This design was run with a modified .lib file in place of the original IHP SG13G2 PDK's. Gate delays, capacitances and power were changed (see the excerpt below), so these are not the results of the original IHP SG13G2. The PDK's .lef, .gds and wire RC files are unchanged.

### config.mk
export PLATFORM = ihp-sg13g2
export DESIGN_NAME = axi_stream_frame_writer
export DESIGN_NICKNAME = d
export VERILOG_FILES = /design/src/rtl/axi_stream_frame_writer.sv
export SDC_FILE = /design/constraint.sdc
export NUM_CORES = 1
export LEC_CHECK = 0
export BUFFER_PORTS_ARGS = -buffer_cell sg13g2_buf_2
export CORE_MARGIN = 20
export CORE_UTILIZATION = 55
export CTS_CLUSTER_DIAMETER = 100
export DETAILED_ROUTE_END_ITERATION = 16
export HOLD_SLACK_MARGIN = 0.08
export LIB_FILES = /design/modified/sg13g2_stdcell_typ_1p20V_25C.lib
export PLACE_DENSITY = 0.95
export SLEW_MARGIN = 20
export SYNTH_ARGS = -nofsm -noshare
export SYNTH_HDL_FRONTEND = slang
export SYNTH_SLANG_ARGS = --single-unit
### constraint.sdc
create_clock -name clk -period 3.3 [get_ports clk]
set_input_delay 0.33 -clock clk [delete_from_list [all_inputs] [get_ports clk]]
set_output_delay 0.33 -clock clk [all_outputs]
set_load 0.05 [all_outputs]
### src/rtl/axi_stream_frame_writer.sv
// axi_stream_frame_writer: writes framed stream packets into a word buffer from address 0.
// Define AXIS_FRAME_WRITER_CHECK_EN to enable start/framing checks and orphan-beat dropping.
module axi_stream_frame_writer #(
    parameter int DATA_WIDTH = 32,
    parameter int ADDR_WIDTH = 10
) (
    input  logic                  clk,
    input  logic                  rst,
    input  logic [DATA_WIDTH-1:0] s_data,
    input  logic                  s_valid,
    input  logic                  s_start,
    input  logic                  s_last,
    output logic                  s_ready,
    output logic                  mem_we,
    output logic [ADDR_WIDTH-1:0] mem_addr,
    output logic [DATA_WIDTH-1:0] mem_wdata,
    output logic                  frame_done,
    output logic [ADDR_WIDTH:0]   frame_len,
    output logic                  frame_err,
    output logic [7:0]            drop_cnt,
    input  logic                  frame_ack
);
    typedef enum logic [1:0] {IDLE, RECV, DONE} state_t;
    localparam logic [ADDR_WIDTH:0] LEN_MAX = '1;
    state_t              state;
    logic [ADDR_WIDTH:0] count;
    logic [7:0]          drops;
    logic                fire;
    logic                begin_frame;
    logic                start_err;
    assign s_ready   = state != DONE;
    assign fire      = s_valid & s_ready;
    assign frame_len = count;
    assign drop_cnt  = drops;
`ifdef AXIS_FRAME_WRITER_CHECK_EN
    assign begin_frame = s_start;
    assign start_err   = s_start;
`else
    logic unused_start;
    assign unused_start = s_start;
    assign begin_frame  = 1'b1;
    assign start_err    = 1'b0;
`endif
    always_ff @(posedge clk) begin
        if (rst) begin
            state      <= IDLE;
            count      <= '0;
            frame_err  <= 1'b0;
            frame_done <= 1'b0;
            mem_we     <= 1'b0;
            mem_addr   <= '0;
            mem_wdata  <= '0;
            drops      <= '0;
        end else begin
            mem_we <= 1'b0;
            case (state)
                IDLE: if (fire) begin
                    if (begin_frame) begin
                        mem_we     <= 1'b1;
                        mem_addr   <= '0;
                        mem_wdata  <= s_data;
                        count      <= 1;
                        frame_err  <= 1'b0;
                        frame_done <= s_last;
                        state      <= s_last ? DONE : RECV;
                    end else if (drops != 8'hFF) begin
                        drops <= drops + 8'd1;
                    end
                end
                RECV: if (fire) begin
                    // count[ADDR_WIDTH] set means the buffer is full: accept but do not write
                    mem_we    <= ~count[ADDR_WIDTH];
                    mem_addr  <= count[ADDR_WIDTH-1:0];
                    mem_wdata <= s_data;
                    if (count != LEN_MAX) count <= count + 1'b1;
                    if (start_err || count[ADDR_WIDTH]) frame_err <= 1'b1;
                    if (s_last) begin
                        frame_done <= 1'b1;
                        state      <= DONE;
                    end
                end
                DONE: if (frame_ack) begin
                    count      <= '0;
                    frame_err  <= 1'b0;
                    frame_done <= 1'b0;
                    state      <= IDLE;
                end
                default: state <= IDLE;
            endcase
        end
    end
endmodule

### ihp-sg13g2_excerpts/config.mk
# From ihp-sg13g2/config.mk (excerpt)
# The design's config.mk overrides what is set with ?=.
export DONT_USE_CELLS += \
sg13g2_lgcp_1 \
sg13g2_sighold \
sg13g2_slgcp_1 \
sg13g2_dfrbp_2
export IO_PLACER_V ?= Metal2
export IO_PLACER_H ?= Metal3
export MIN_ROUTING_LAYER    ?= Metal2
export MAX_ROUTING_LAYER    ?= Metal5
### ihp-sg13g2_excerpts/tech.lef
# From ihp-sg13g2/lef/sg13g2_tech.lef (excerpt)
LAYER Metal2
  TYPE ROUTING ;
  DIRECTION VERTICAL ;
  PITCH 0.48 ;
  WIDTH 0.20 ;
END Metal2
LAYER Metal3
  TYPE ROUTING ;
  DIRECTION HORIZONTAL ;
  PITCH 0.42 ;
  WIDTH 0.20 ;
END Metal3
LAYER Metal4
  TYPE ROUTING ;
  DIRECTION VERTICAL ;
  PITCH 0.48 ;
  WIDTH 0.20 ;
END Metal4
LAYER Metal5
  TYPE ROUTING ;
  DIRECTION HORIZONTAL ;
  PITCH 0.42 ;
  WIDTH 0.20 ;
END Metal5
# From ihp-sg13g2/lef/sg13g2_stdcell.lef (excerpt)
SITE CoreSite
  CLASS CORE ;
  SIZE 0.48 BY 3.78 ;
END CoreSite
### ihp-sg13g2_excerpts/setRC.tcl
# From ihp-sg13g2/setRC.tcl (excerpt)
# Resistance in kohm and capacitance in pF, per um of wire. Final timing uses extracted values instead.
set_layer_rc -layer Metal2 -resistance 2.53519E-03 -capacitance 1.69121E-04
set_layer_rc -layer Metal3 -resistance 1.54329E-03 -capacitance 1.82832E-04
set_layer_rc -layer Metal4 -resistance 6.31424E-04 -capacitance 1.66454E-04
set_layer_rc -layer Metal5 -resistance 6.84051E-04 -capacitance 8.57431E-05
set_wire_rc -signal -resistance 2.07259E-03 -capacitance 1.73072E-04
set_wire_rc -clock -resistance 2.48603E-03 -capacitance 1.44812E-04
### ihp-sg13g2_excerpts/modified/cells.lib
/* modified .lib: these are not the original PDK's values */
/* Excerpt of the modified library that the flow read. Cells: for some kinds of gate, the type with
   the most instances after synthesis (run 1). It also covers part of the worst setup path after
   synthesis (run 1). Some of that path's arcs have their delay table, with only the index points
   near the path's slews and loads. The other tables are samples, cut to their first index points.
   Everything else is left out. */
/* /design/modified/sg13g2_stdcell_typ_1p20V_25C.lib (modified) */
library (sg13g2_stdcell_typ_1p20V_25C) {
  delay_model : table_lookup;
  capacitive_load_unit (1,pf);
  leakage_power_unit : "1pW";
  time_unit : "1ns";
  voltage_unit : "1V";
  input_threshold_pct_fall : 50;
  input_threshold_pct_rise : 50;
  nom_voltage : 1.2;
  output_threshold_pct_fall : 50;
  output_threshold_pct_rise : 50;
  slew_lower_threshold_pct_fall : 20;
  slew_lower_threshold_pct_rise : 20;
  slew_upper_threshold_pct_fall : 80;
  slew_upper_threshold_pct_rise : 80;
  power_lut_template (POWER_7x7ds1) {
    variable_1 : input_transition_time;
    variable_2 : total_output_net_capacitance;
  }
  lu_table_template (TIMING_DELAY_7x7ds1) {
    variable_1 : input_net_transition;
    variable_2 : total_output_net_capacitance;
  }
  power_lut_template (passive_POWER_7x1ds1) {
    variable_1 : input_transition_time;
  }
  cell (sg13g2_a21oi_1) {
    area : 9.072;
    cell_leakage_power : 169.426;
    pin (Y) {
      direction : "output";
      function : "!((A1*A2)+B1)";
      timing () {
        related_pin : "A1";
        timing_sense : negative_unate;
        timing_type : combinational;
        cell_rise (TIMING_DELAY_7x7ds1) {
          index_1 ("0.0186, 0.0966, 0.174");
          index_2 ("0.001, 0.0234");
          values ( \
            "0.0802164, 0.305582", \
            "0.124228, 0.361087", \
            "0.14832, 0.407753" \
          );
        }
      }
      internal_power () {
        related_pin : "B1";
        rise_power (POWER_7x7ds1) {
          index_1 ("0.0186, 0.0966");
          index_2 ("0.001, 0.0234, 0.039");
          values ( \
            "0.00310874, 0.003729, 0.00367178", \
            "0.00302634, 0.00338401, 0.00345059" \
          );
        }
      }
    }
    pin (A1) {
      direction : "input";
      capacitance : 0.00316462;
    }
    pin (A2) {
      direction : "input";
      capacitance : 0.00320196;
    }
    pin (B1) {
      direction : "input";
      capacitance : 0.0030222;
    }
  }
  cell (sg13g2_and4_1) {
    area : 14.5152;
    cell_leakage_power : 217.23;
    pin (X) {
      direction : "output";
      function : "(A*B*C*D)";
      timing () {
        related_pin : "A";
        timing_sense : positive_unate;
        timing_type : combinational;
        cell_rise (TIMING_DELAY_7x7ds1) {
          index_1 ("0.0186, 0.0966, 0.174");
          index_2 ("0.001, 0.0234, 0.039");
          values ( \
            "0.13654, 0.23598, 0.290662", \
            "0.172632, 0.272896, 0.32748", \
            "0.20211, 0.303474, 0.358422" \
          );
        }
      }
    }
    pin (A) {
      direction : "input";
      capacitance : 0.0021091;
    }
    pin (B) {
      direction : "input";
      capacitance : 0.00222125;
    }
    pin (C) {
      direction : "input";
      capacitance : 0.00221716;
    }
    pin (D) {
      direction : "input";
      capacitance : 0.00222424;
    }
  }
  cell (sg13g2_buf_1) {
    area : 7.2576;
    cell_leakage_power : 118.039;
    pin (X) {
      direction : "output";
      function : "A";
      timing () {
        related_pin : "A";
        timing_sense : positive_unate;
        timing_type : combinational;
        cell_rise (TIMING_DELAY_7x7ds1) {
          index_1 ("0.0186, 0.0966, 0.174");
          index_2 ("0.001, 0.0234, 0.039");
          values ( \
            "0.056162, 0.130306, 0.179547", \
            "0.093761, 0.168628, 0.217949", \
            "0.11728, 0.19298, 0.242208" \
          );
        }
      }
    }
    pin (A) {
      direction : "input";
      capacitance : 0.00201442;
    }
  }
  cell (sg13g2_dfrbpq_1) {
    area : 48.9888;
    cell_leakage_power : 643.25;
    pin (Q) {
      direction : "output";
      function : "IQ";
      timing () {
        related_pin : "CLK";
        timing_sense : non_unate;
        timing_type : rising_edge;
        cell_rise (TIMING_DELAY_7x7ds1) {
          index_1 ("0.0186, 0.0966");
          index_2 ("0.039, 0.0648, 0.108");
          values ( \
            "0.320495, 0.407458, 0.552104", \
            "0.366792, 0.453322, 0.598063" \
          );
        }
      }
    }
    pin (CLK) {
      direction : "input";
      capacitance : 0.00202187;
      internal_power () {
        rise_power (passive_POWER_7x1ds1) {
          index_1 ("0.0186, 0.0966, 0.174");
          values ( \
            "0.0215413, 0.020788, 0.0208395" \
          );
        }
      }
    }
    pin (D) {
      direction : "input";
      capacitance : 0.00103632;
    }
    pin (RESET_B) {
      direction : "input";
      capacitance : 0.00371326;
    }
    ff (IQ,IQN) {
      clear : "RESET_B'";
      clocked_on : "CLK";
      next_state : "D";
    }
  }
  cell (sg13g2_inv_1) {
    area : 5.4432;
    cell_leakage_power : 69.9336;
    pin (Y) {
      direction : "output";
      function : "!(A)";
      timing () {
        related_pin : "A";
        timing_sense : negative_unate;
        timing_type : combinational;
        cell_rise (TIMING_DELAY_7x7ds1) {
          index_1 ("0.0186, 0.0966");
          index_2 ("0.001, 0.0234, 0.039");
          values ( \
            "0.0261172, 0.107819, 0.162734", \
            "0.0505884, 0.161771, 0.218874" \
          );
        }
      }
    }
    pin (A) {
      direction : "input";
      capacitance : 0.00306817;
    }
  }
  cell (sg13g2_mux2_1) {
    area : 18.144;
    cell_leakage_power : 359.655;
    pin (X) {
      direction : "output";
      function : "(!S*A0)+(S*A1)";
      timing () {
        related_pin : "A0";
        timing_sense : positive_unate;
        timing_type : combinational;
        cell_rise (TIMING_DELAY_7x7ds1) {
          index_1 ("0.0186, 0.0966");
          index_2 ("0.001, 0.0234");
          values ( \
            "0.100314, 0.189982", \
            "0.145406, 0.235497" \
          );
        }
      }
    }
    pin (A0) {
      direction : "input";
      capacitance : 0.00222444;
    }
    pin (A1) {
      direction : "input";
      capacitance : 0.00230769;
    }
    pin (S) {
      direction : "input";
      capacitance : 0.00404025;
    }
  }
  cell (sg13g2_nand2_1) {
    area : 7.2576;
    cell_leakage_power : 125.118;
    pin (Y) {
      direction : "output";
      function : "!(A*B)";
      internal_power () {
        related_pin : "B";
        rise_power (POWER_7x7ds1) {
          index_1 ("0.0186, 0.0966, 0.174");
          index_2 ("0.001, 0.0234, 0.039");
          values ( \
            "0.00212915, 0.00229019, 0.00226325", \
            "0.00196264, 0.0021416, 0.00214727", \
            "0.00208962, 0.00207429, 0.00211479" \
          );
        }
      }
    }
    pin (A) {
      direction : "input";
      capacitance : 0.00285707;
    }
    pin (B) {
      direction : "input";
      capacitance : 0.00294834;
    }
  }
  cell (sg13g2_nand4_1) {
    area : 10.8864;
    pin (Y) {
      direction : "output";
      function : "!(A*B*C*D)";
      timing () {
        related_pin : "B";
        timing_sense : negative_unate;
        timing_type : combinational;
        cell_fall (TIMING_DELAY_7x7ds1) {
          index_1 ("0.174, 0.3294, 0.6408");
          index_2 ("0.001, 0.0234");
          values ( \
            "0.11207, 0.302247", \
            "0.137903, 0.355823", \
            "0.174261, 0.444736" \
          );
        }
      }
    }
    pin (A) {
      direction : "input";
      capacitance : 0.00284232;
    }
    pin (B) {
      direction : "input";
      capacitance : 0.00298024;
    }
    pin (C) {
      direction : "input";
      capacitance : 0.00299878;
    }
    pin (D) {
      direction : "input";
      capacitance : 0.00296935;
    }
  }
  cell (sg13g2_nor2_1) {
    area : 7.2576;
    cell_leakage_power : 79.6066;
    pin (Y) {
      direction : "output";
      function : "!(A+B)";
    }
    pin (A) {
      direction : "input";
      capacitance : 0.00249336;
    }
    pin (B) {
      direction : "input";
      capacitance : 0.00239363;
    }
  }
  cell (sg13g2_nor4_2) {
    area : 21.7728;
    pin (Y) {
      direction : "output";
      function : "!(A+B+C+D)";
      timing () {
        related_pin : "A";
        timing_sense : negative_unate;
        timing_type : combinational;
        cell_rise (TIMING_DELAY_7x7ds1) {
          index_1 ("0.174, 0.3294");
          index_2 ("0.001, 0.0468");
          values ( \
            "0.225372, 0.634531", \
            "0.258627, 0.684982" \
          );
        }
      }
      timing () {
        related_pin : "B";
        timing_sense : negative_unate;
        timing_type : combinational;
        cell_rise (TIMING_DELAY_7x7ds1) {
          index_1 ("0.0966, 0.174");
          index_2 ("0.001, 0.0468");
          values ( \
            "0.193705, 0.599625", \
            "0.217977, 0.630839" \
          );
        }
      }
      timing () {
        related_pin : "D";
        timing_sense : negative_unate;
        timing_type : combinational;
        cell_fall (TIMING_DELAY_7x7ds1) {
          index_1 ("0.174, 0.3294, 0.6408");
          index_2 ("0.001, 0.0468");
          values ( \
            "0.0876596, 0.23232", \
            "0.109399, 0.309488", \
            "0.135104, 0.42199" \
          );
        }
      }
    }
    pin (A) {
      direction : "input";
      capacitance : 0.00472228;
    }
    pin (B) {
      direction : "input";
      capacitance : 0.00468807;
    }
    pin (C) {
      direction : "input";
      capacitance : 0.00465109;
    }
    pin (D) {
      direction : "input";
      capacitance : 0.00453786;
    }
  }
  cell (sg13g2_o21ai_1) {
    area : 9.072;
    cell_leakage_power : 106.378;
    pin (Y) {
      direction : "output";
      function : "!((A1+A2)*B1)";
      timing () {
        related_pin : "A1";
        timing_sense : negative_unate;
        timing_type : combinational;
        cell_rise (TIMING_DELAY_7x7ds1) {
          index_1 ("0.0186, 0.0966");
          index_2 ("0.001, 0.0234");
          values ( \
            "0.0795414, 0.266116", \
            "0.113464, 0.304678" \
          );
        }
      }
    }
    pin (A1) {
      direction : "input";
      capacitance : 0.00256238;
    }
    pin (A2) {
      direction : "input";
      capacitance : 0.00253886;
    }
    pin (B1) {
      direction : "input";
      capacitance : 0.00243932;
    }
  }
  cell (sg13g2_or4_1) {
    area : 14.5152;
    cell_leakage_power : 162.583;
    pin (X) {
      direction : "output";
      function : "(A+B+C+D)";
      timing () {
        related_pin : "A";
        timing_sense : positive_unate;
        timing_type : combinational;
        cell_rise (TIMING_DELAY_7x7ds1) {
          index_1 ("0.0186, 0.0966, 0.174");
          index_2 ("0.001, 0.0234, 0.039");
          values ( \
            "0.0614705, 0.124844, 0.165052", \
            "0.100673, 0.163907, 0.204129", \
            "0.127763, 0.192121, 0.232197" \
          );
        }
      }
    }
    pin (A) {
      direction : "input";
      capacitance : 0.00292427;
    }
    pin (B) {
      direction : "input";
      capacitance : 0.00282178;
    }
    pin (C) {
      direction : "input";
      capacitance : 0.00278476;
    }
    pin (D) {
      direction : "input";
      capacitance : 0.00269199;
    }
  }
  cell (sg13g2_tiehi) {
    area : 7.2576;
    cell_leakage_power : 68.518;
    pin (L_HI) {
      direction : "output";
      function : "1";
    }
  }
}
# results with the modified .lib
[Word-level counts from Yosys, hierarchy flattened]
Cells that the tools add are included.
Operators by class
  add/subtract/negate cells: 1
  multipliers: 0
  div/mod/pow operators: 0
  $lt $le $gt $ge: 0
  eq/ne operators: 11
  shifts and indexed selects: 0
  muxes and demuxes: 28
  bitwise gates (word level): 2
  reductions and logical operators: 10
Operators by type and width (count)
  $mux 32: 2
  $mux 11: 4
  $pmux 11 s3: 1
  $mux 10: 2
  $pmux 10 s2: 1
  $reduce_and 5->1: 3
  $ne 2x2->1 const B: 7
  $add 11x1->11 const B: 1
  $ne 11x11->1 const B: 1
  $mux 2: 5
  $mux 1: 9
  $pmux 1 s3: 2
  $pmux 2 s3: 1
  $reduce_and 4->1: 1
  $reduce_and 3->1: 1
  $reduce_bool 3->1: 1
  $eq 2x1->1 const B: 1
  $eq 2x2->1 const B: 1
  $logic_not 2->1: 1
  $ne 2x1->1 const B: 1
  $pmux 1 s2: 1
  $reduce_and 2->1: 1
  $reduce_bool 2->1: 1
  $reduce_or 2->1: 1
  2 further kinds: 2
Word-level totals
  bits in registers: 58
  bits in latches: 0
  memory bits (writable): 0
  ROM bits: 0
  output and inout port bits: 65
  word-level logic and storage cells: 59
  memories: 0

[Depth between registers and ports, before layout]
Gate-level depths: netlist (run 1).
  depth in word-level cells: 4
  gate-level depth with buffers: 7

[Worst setup path after synthesis (run 1)]
No wires, ideal clock.
  kind: reg-to-reg
  start point: register count[1], in the netlist frame_len[1]
  end point: register count[9], in the netlist frame_len[9]
  arrival: 1.441 ns
  path slack: 1.677 ns
  cell stages (with the launch flop): 5
  path buffers: 0
  period minus slack after synthesis: 1.623 ns
  path through: dfrbpq_1 -> nand4_1 -> nor4_2 -> nor4_2 -> nor4_2
On the way
  word-level cells in the longest chain between the ends: 4
  elaborated cells on any way between the ends: 7
Ends and longest elaborated chain
  start: declaration: line 26  | logic [ADDR_WIDTH:0] count;
  start signal: assignment: line 75  | if (count != LEN_MAX) count <= count + 1'b1;
  $add 11x1->11: line 75
  $mux 11: line 75
  $mux 11: line 70  | RECV: if (fire) begin
  $pmux 11 s3: line 56  | case (state)
Several ways; a longest one is shown, not always the timed one. The select of a mux whose other input is x is not followed.
A chain may end at the register's enable or synchronous reset.

[Worst setup path after layout (run 1)]
  start point: register state[1]
  end point: register mem_wdata[1]
On the way
  word-level cells in the longest chain between the ends: 4
  elaborated cells on any way between the ends: 8
Ends and longest elaborated chain
  start: declaration: line 25  | state_t state;
  start signal: assignment: line 65  | state <= s_last ? DONE : RECV;
  $eq 2x1->1 (tied with other cells): line 56
  $reduce_or 2->1 (no source line) / $and 1x1->1 (equally long branches)
  $ne 2x1->1 (no source line)
  $reduce_and 2->1 (no source line) *
  end signal: assignment: line 61  | mem_wdata <= s_data;
  end signal: assignment: line 74  | mem_wdata <= s_data;
  end: declaration: line 16  | output logic [DATA_WIDTH-1:0] mem_wdata,
Every way passes the cells marked *; elsewhere a longest branch is shown, timed or not.

[The excerpt's cells in the synthesized netlist (run 1)]
Instances and area
  nand2_1: count 83, area 602.4 um^2
  dfrbpq_1: count 58, area 2841.4 um^2
  a21oi_1: count 56, area 508.0 um^2
  buf_1: count 26, area 188.7 um^2
  o21ai_1: count 13, area 117.9 um^2
  nor2_1: count 6, area 43.5 um^2
  inv_1: count 6, area 32.7 um^2
  nand4_1: count 4, area 43.5 um^2
  nor4_2: count 3, area 65.3 um^2
  and4_1: count 3, area 43.5 um^2
  or4_1: count 3, area 43.5 um^2
  mux2_1: count 1, area 18.1 um^2
  tiehi: count 1, area 7.3 um^2
  other types (12): count 39, area 386.5 um^2
  all cells: count 302, area 4942.4 um^2

[Slew, load and delay along the worst setup path after synthesis (run 1)]
No wires, ideal clock.
Start of the path
  kind: reg-to-reg
  launch clock arrival: 0.0000 ns
Arcs
  dfrbpq_1: timing arc CLK to Q, transitions rise to rise, input slew 0.0000 ns, load 0.0703 pF, arc delay 0.4150 ns, output arrival 0.4150 ns
  nand4_1: timing arc B to Y, transitions rise to fall, input slew 0.3523 ns, load 0.0156 pF, arc delay 0.2850 ns, output arrival 0.7000 ns
  nor4_2: timing arc A to Y, transitions fall to rise, input slew 0.2398 ns, load 0.0205 pF, arc delay 0.4165 ns, output arrival 1.1165 ns
  nor4_2: timing arc D to Y, transitions rise to fall, input slew 0.3522 ns, load 0.0047 pF, arc delay 0.1280 ns, output arrival 1.2445 ns
  nor4_2: timing arc B to Y, transitions fall to rise, input slew 0.1037 ns, load 0.0010 pF, arc delay 0.1962 ns, output arrival 1.4407 ns
At the end point
  arrival: 1.4407 ns
  data required time: 3.1182 ns
  path slack: 1.6775 ns

# results with the modified .lib
==> results.cfg, run 1 <==
[status]
outcome = finished with violations
violations = max-fanout violations

[clock_tree]
cts.clk_slew.worst_paths_ns = 0.03
clockBufferDepth = 2
cts_tree = built
clock-sinks = 58
ctsResizeCount = 0
cts_setup_buffers = 0
cts_htree_levels = 4
clk_latency_ns = 0.36
cts_hold_buf = 0
ctsRootBufferMaster = buf_4
cts_made_buffers = 17

[synth]
syn-cell-area_um2 = 4942
avgSynthCellArea_um2 = 16.37
yosysSeqAreaShare_pct = 57.49
ys_ff_latch = 58
yosys.cell_types.count = 25
synth-warning-count = 1
syn_inst = 302

[final_layout]
multi_input_area_um2 = 1847
final-seq-area_um2 = 2841
fin_nets = 513
num-fill-cells = 389
syn_to_final_growth_pct = 34.76
diodes = 0
drive_above_1_share_pct = 23.80

[drt]
drtPass1Iterations = 4
post_drt_via_cell_ratio = 5.215
vias = 2498
wirelength_um = 10640
drcViolationCount = 0
ant_nets = 0
drtIter0Drc = 130
wl_per_cell_um = 22.21

[setup_path]
critical_path.max_fanout = 8
cp_common_cell = buf_1
critPathBufInv = 4
critPathKind = reg -> reg
start_kind = flip-flop
crit_family = buffers and inverters
cp.arrival_ns = 2.03
cp.required_ns = 3.47
end_kind = flip-flop
max_stage_delay_ns = 0.37
cp_slowest_cell = nor2b_1
path_cells = buf_1, nor2b_1, buf_1, buf_1, buf_1, nand2_1, a21oi_1

[global_route]
grt_antenna_before_repair = 0
grt_usage_pct = 8.327
grt_overflow_total = 0
grt_max_degree = 17
grt_pass1_wl_um = 16280
grt_pass1_vias = 2516

[timing]
fin_skew_ns = 0.002361
fin_crit_ns = 1.861
setup_viol = 0
finalSetupTns_ns = 0
rsz0062_at_grt = false
max_freq_ghz = 0.5373
maxSlewHeadroom_pct = 78.62
maxSlewViolCount = 0
finalHoldViolCount = 0
min_period_over_period_pct = 56.40
drv_fanout = 1
whs_ns = 0.1942
tightestPinTransition_ns = 0.5360

[pwr]
max-vdd-ir-drop_v = 0.004660
power_mw = 2.774
p_per_area_nw_per_um2 = 416.4
p_leak_nw = 187.2

[die]
die_h_um = 134.8
fp.dieW_um = 134.8
start_util_pct = 57.61
die_area_um2 = 18170
fp-row-count = 24
num_io_pins = 103
tap_cells = 0
core_area_um2 = 8578

[place]
io_buffers = 93
hpwl_um = 8625
gp_congestion = 0.5149

[run]
drv_cap = 0

[hold_path]
worstHoldPathType = in -> reg
[registers in the layout, indices dropped and copies added, names as in the netlist]
name	cells
mem_wdata	32
frame_len	11
mem_addr	10
state	2
frame_done	1
frame_err	1
mem_we	1
[worst paths after layout]
path / end / from / cells after the start / slack (ns)
worst max register to register: mem_wdata[1] / state[1] / 7 / 1.44
worst min-delay path: mem_wdata[23] / s_data[23] / 3 / 0.19
worst max-delay path: mem_wdata[1] / state[1] / 7 / 1.44
worst min register to register: mem_addr[9] / mem_addr[9] / 2 / 0.38
[placed cells by master, fill, tap and decap left out, types with 4 or more instances in the layout]
master and instances:
buf_2 93, nand2_1 83, dfrbpq_1 58, tiehi 58, a21oi_1 56, buf_1 31
buf_8 16, o21ai_1 13, nand3_1 13, tielo 8, inv_1 6, nor2_1 6
nand4_1 4
[synth_stat cells]
master / number / area [µm²]
a21oi_1: 56 / 508.0
a221oi_1: 3 / 43.55
and2_1: 3 / 27.22
and4_1: 3 / 43.55
buf_1: 26 / 188.7
buf_2: 2 / 18.14
dfrbpq_1: 58 / 2841
inv_1: 6 / 32.66
mux2_1: 1 / 18.14
nand2_1: 83 / 602.4
nand2b_1: 3 / 27.22
nand3_1: 13 / 117.9
nand3b_1: 2 / 25.40
nand4_1: 4 / 43.55
nor2_1: 6 / 43.55
nor2b_1: 3 / 27.22
nor3_1: 3 / 27.22
nor4_1: 3 / 32.66
nor4_2: 3 / 65.32
o21ai_1: 13 / 117.9
or2_1: 2 / 18.14
or3_2: 1 / 14.52
or4_1: 3 / 43.55
tiehi: 1 / 7.258
tielo: 1 / 7.258
[where the power goes]
| part | total, mW | internal, mW | switching [mW] |
|---|---|---|---|
| Sequential | 1.92 | 1.91 | 0.00846 |
| Combinational | 0.167 | 0.0583 | 0.109 |
| Clock | 0.683 | 0.512 | 0.172 |
[layout make-up]
type                            instances  share of cell area, %
Inverter                                6                 0.4903
Timing Repair Buffer                  118                  15.39
Tie cell                               66                  7.192
Multi-Input combinational cell        208                  27.73
Clock buffer                           23                  6.538
Sequential cell                        58                  42.66
[metrics by stage]
stage          worst slack (ns)  cell area [µm²]  util [%]  cells
2_1_floorplan             1.677             5407         -    366
3_3_place_gp              1.423             6225     72.57    456
3_5_place_dp              1.337             6225     72.57    456
4_1_cts                   1.444             6661     77.64    479
5_1_grt                   1.320             6661     77.64    479
6_report                  1.439             6661     77.64    479
[cell families (layout without fill, tap and decap cells)]
| kind of cell | after synthesis | after routing | share of synthesized area (%) |
|---|---|---|---|
| and+or+nand+nor | 135 | 135 | 23.46 |
| AOI/OAI and AO/OA | 72 | 72 | 13.55 |
| buffers and inverters | 34 | 147 | 4.846 |
| muxes | 1 | 1 | 0.3671 |
| other | 2 | 66 | 0.2937 |
| DFF | 58 | 58 | 57.49 |
[worst min-delay path, cell delays in order]
cell and delay (ns):
buf_2 0.06, nand2_1 0.03, a21oi_1 0.08
[per-layer routing]
layer	global-route usage, %	wire length (µm)	vias up
Metal1	-	-	1354
Metal2	22.87	6146	1077
Metal3	11.78	4219	67
Metal4	0.07905	271	0
Metal5	0	0	-
(Power assumes the default switching activity.)
==> inputs of run 2 (changes only) <==
- CORE_UTILIZATION: 55 -> 46
- PLACE_DENSITY: 0.95 -> 0.86
- clock period: 3.3 -> 1.7 ns (I/O delays scaled with it)
# results with the modified .lib
==> results.cfg, run 2 (synthesis results as in run 1) <==
[status]
outcome = finished with violations
violations = max-fanout violations

[timing]
finalSetupTns_ns = 0
finalHoldViolCount = 0
finalWorstSetupSlack_ns = 0.1683
tightestPinTransition_ns = 0.3323
min_period_over_period_pct = 90.10
rsz0062_at_grt = false
maxSlewViolCount = 0
setup_viol = 0
maxSlewHeadroom_pct = 86.75
fin_crit_ns = 1.532
max_freq_ghz = 0.6529
whs_ns = 0.09642
drv_fanout = 1
fin_skew_ns = 0.003354

[setup_path]
rr_worst_depth = 5
start_kind = flip-flop
max_stage_delay_ns = 0.32
r2r-start = frame_len[1]
path_cells = buf_1, and4_1, and4_1, a21oi_1, nor4_2
critPathBufInv = 1
crit_family = simple AND/OR/NAND/NOR gates
cp_slowest_cell = and4_1
critPathKind = reg -> reg
end_kind = flip-flop
critical_path.max_fanout = 7
cp.required_ns = 1.87
cp.arrival_ns = 1.70
worst_r2r_endpoint = frame_len[9]
cp_common_cell = and4_1
rrSetupSlack_ns = 0.17

[clock_tree]
ctsRootBufferMaster = buf_4
cts_setup_buffers = 0
cts.clk_slew.worst_paths_ns = 0.03
clk_latency_ns = 0.36
clockBufferDepth = 2
cts_tree = built
cts_made_buffers = 17
clock-sinks = 58
cts_htree_levels = 4

[place]
dp_slack_ns = 0.2072
place_area_um2 = 6321
io_buffers = 93
hpwl_um = 9293
placedCellCount = 469
gp_congestion = 0.5166

[final_layout]
design_area_um2 = 7312
final_common_cell = buf_2
final_cell_count_no_fill = 526
fin_nets = 560
syn_to_final_growth_pct = 47.94
diodes = 0
top_register = mem_wdata
fin_util_pct = 72.09
layout_common_cells = buf_2 (94), nand2_1 (83), dfrbpq_1 (58), tiehi (58), a21oi_1 (56)
drive_above_1_share_pct = 21.86
largest_register_ffs = 32

[drt]
post_drt_via_cell_ratio = 5.289
dr_wl_metal3_um = 5303
drtIter0Drc = 136
dr_wl_metal4_um = 525
wirelength_um = 12600
wl_metal2_um = 6769
vias = 2782
wl_per_cell_um = 23.95
drcViolationCount = 0
ant_nets = 0
drtPass1Iterations = 4

[global_route]
grt_overflow_total = 0
grt_usage_pct = 8.636
grt_pass1_wl_um = 19250
grt_max_degree = 17
grt_antenna_before_repair = 0
grt_pass1_vias = 2814

[hold_path]
hold_start = s_valid
whs_path_depth = 4
worstHoldPathType = in -> reg
hold_end = state[0]

[pwr]
power_mw = 5.465
max-vdd-ir-drop_v = 0.01194
p_leak_nw = 270.7
p_per_area_nw_per_um2 = 747.4

[die]
start_util_pct = 48.73
fp.dieW_um = 143.7
die_h_um = 143.7
die_area_um2 = 20640
core_area_um2 = 10140
num_io_pins = 103
fp-row-count = 26
tap_cells = 0

[run]
drv_cap = 0
[run 2: repair_timing]
action | 4_1_cts | 5_1_grt
hold buffers | 34 | 0
resized for setup | 0 | 0
endpoints found under the hold margin | 36 | 0
[run 2: final cells by class]
type	count	area (µm²)
tie	66	479.0
multi-input combinational	208	1847
inverter	6	32.66
clock buffer	23	435.5
sequential	58	2841
timing repair buffer	165	1677
fill	459	2830
[run 2: power breakdown]
part | internal (mW) | total (mW) | switching, mW
Combinational | 0.170 | 0.397 | 0.227
Clock | 0.993 | 1.33 | 0.339
Sequential | 3.72 | 3.74 | 0.0186
[run 2: worst max-delay path by stage]
stage,start,to,cells past startpoint
after CTS,frame_len[1],frame_len[9],5
after global placement,state[1],frame_len[5],5
after detailed placement,frame_len[1],frame_len[9],5
after global routing,frame_len[1],frame_len[9],5
after floorplan,frame_len[1],frame_len[9],4
final,frame_len[1],frame_len[9],5
[run 2: worst register-to-register path, delay by kind of cell, from the launching register on]
| family | cells | stage delay, ns |
|---|---|---|
| buf+inv | 1 | 0.18 |
| flops | 1 | 0.22 |
| compound gates | 1 | 0.16 |
| simple gates | 3 | 0.78 |
[run 2: metal layers]
metal	vias to the layer above	global-route usage, %	part of all wire [%]
Metal5	-	0	0
Metal1	1457	-	-
Metal3	82	12.68	42
Metal4	0	0.5037	4.2
Metal2	1243	22.60	54
==> inputs of run 3 (changes only) <==
- CORE_UTILIZATION: 46 -> 51
- PLACE_DENSITY: 0.86 -> 0.9
- clock period: 1.7 -> 1.6 ns (I/O delays scaled with it)
# results with the modified .lib
==> results.cfg, run 3 (synthesis results as in run 1) <==
[setup_path]
rr_worst_depth = 5
critical_path.max_fanout = 3
crit_family = buffers and inverters
path_cells = dlygate4sd3_1, buf_2, nand2_1, dlygate4sd3_1, o21ai_1, dlygate4sd3_1, nor3_1
r2r-start = frame_len[2]
rrSetupSlack_ns = 0.10
cp.arrival_ns = 1.75
max_stage_delay_ns = 0.45
cp_common_cell = dlygate4sd3_1
cp_slowest_cell = dlygate4sd3_1
critPathBufInv = 4
cp.required_ns = 1.79
critPathKind = in -> reg
start_kind = primary input
end_kind = flip-flop
worst_r2r_endpoint = frame_len[7]

[clock_tree]
cts_tree = built
clk_latency_ns = 0.36
ctsRootBufferMaster = buf_4
cts.clk_slew.worst_paths_ns = 0.03
cts_made_buffers = 17
clockBufferDepth = 2
cts_htree_levels = 4
clock-sinks = 58

[timing]
finalSetupTns_ns = 0
fin_crit_ns = 1.558
tightestPinTransition_ns = 0.4029
setup_viol = 0
maxSlewViolCount = 0
finalHoldViolCount = 0
min_period_over_period_pct = 97.36
maxSlewHeadroom_pct = 83.93
fin_skew_ns = 0.004052
rsz0062_at_grt = false
drv_fanout = 1
max_freq_ghz = 0.6420
whs_ns = 0.1749

[drt]
dr_wl_metal3_um = 4661
wirelength_um = 11930
drcViolationCount = 0
drtIter0Drc = 152
ant_nets = 0
post_drt_via_cell_ratio = 5.277
wl_per_cell_um = 22.60
drtPass1Iterations = 4
dr_wl_metal4_um = 422
wl_metal2_um = 6829
vias = 2786

[place]
gp_congestion = 0.5221
io_buffers = 93
hpwl_um = 8956

[pwr]
power_frac_clock_pct = 24.4
swShare_pct = 10.61
combPwrFrac_pct = 7.4
p_leak_nw = 210.3
p_seq_share_pct = 68.3
max-vdd-ir-drop_v = 0.006526
p_per_area_nw_per_um2 = 788.9
p_sw_mw = 0.6163
p_int_mw = 5.195

[die]
die_area_um2 = 19170
start_util_pct = 53.41
core_area_um2 = 9253
fp.dieW_um = 138.4
num_io_pins = 103
die_h_um = 138.4
fp-row-count = 25
tap_cells = 0

[global_route]
grt_pass1_vias = 2783
grt_max_degree = 17
grt_overflow_total = 0
grt_antenna_before_repair = 0
grt_pass1_wl_um = 18550
grt_usage_pct = 8.655

[run]
drv_cap = 0

[final_layout]
largest_register_ffs = 32
syn_to_final_growth_pct = 49.05
layout_common_cells = buf_2 (101), nand2_1 (83), dfrbpq_1 (58), tiehi (58), a21oi_1 (56)
fin_nets = 562
drive_above_1_share_pct = 23.11
diodes = 0
top_register = mem_wdata
final_common_cell = buf_2

[hold_path]
hold_end = frame_len[3]
hold_start = s_valid
worstHoldPathType = in -> reg
whs_path_depth = 4

[status]
outcome = finished with violations
violations = max-fanout violations
==> run 3: cell types whose count changed in the layout (fill, tap and decap cells not counted) <==
cell / before / now
buf_1: 43 / 35
dlygate4sd3_1: 34 / 37
buf_2: 94 / 101
==> run 3: timing repair <==
| action | in CTS | in global routing |
|---|---|---|
| resized for setup | 0 | 1 |
| setup buffers | 0 | 0 |
| hold endpoints to repair | 37 | 1 |
| hold buffers | 36 | 1 |
| setup endpoints to repair | 0 | 1 |
==> run 3: worst max path at each step <==
stage,start,end,slack [ns],depth (start not counted)
2_1_floorplan,frame_len[1],frame_len[9],0.002,4
3_3_place_gp,state[0],frame_len[5],0.20,6
3_5_place_dp,frame_len[2],frame_len[7],0.15,5
4_1_cts,s_last,state[0],0.12,7
5_1_grt,frame_len[2],frame_len[7],0.03,5
6_report,s_last,state[0],0.04,7
==> run 3: per-layer routing <==
metal   part of all wire (%)  up-vias  track usage (%)
Metal5                  0.16        -                0
Metal4                   3.5        2          0.02415
Metal3                    39       85            12.20
Metal2                    57     1248            23.89
Metal1                     -     1451                -
==> run 3: worst min-delay path, stage by stage <==
cell and delay, ns:
buf_2 0.09, nand3b_1 0.10, or4_1 0.10, o21ai_1 0.04
==> run 3: power by group through the flow <==
stage / clock network, mW / registers, mW / logic (mW)
2_1_floorplan: 0 / 4.09 / 0.142
3_3_place_gp: 0 / 4.00 / 0.340
3_5_place_dp: 0 / 4.01 / 0.348
4_1_cts: 1.43 / 3.97 / 0.419
5_1_grt: 1.50 / 3.97 / 0.458
6_report: 1.42 / 3.97 / 0.427
==> run 3: area by class of cell <==
class,count,area [µm²]
timing repair buffer,167,1731
tie,66,479.0
fill,356,1887
multi-input combinational,208,1847
clock buffer,23,435.5
sequential,58,2841
inverter,6,32.66
==> run 3: metrics by stage <==
| stage | utilization (%) | worst slack, ns | instance area [µm²] | cells | power [mW] |
|---|---|---|---|---|---|
| 5_1_grt | 79.61 | 0.03496 | 7366 | 528 | 5.927 |
| 3_3_place_gp | 68.35 | 0.2004 | 6325 | 468 | 4.345 |
| 4_1_cts | 79.41 | 0.1213 | 7348 | 527 | 5.820 |
| 6_report | 79.61 | 0.04227 | 7366 | 528 | 5.811 |
| 3_5_place_dp | 68.35 | 0.1530 | 6325 | 468 | 4.355 |
| 2_1_floorplan | - | 0.001653 | 5407 | 366 | 4.230 |
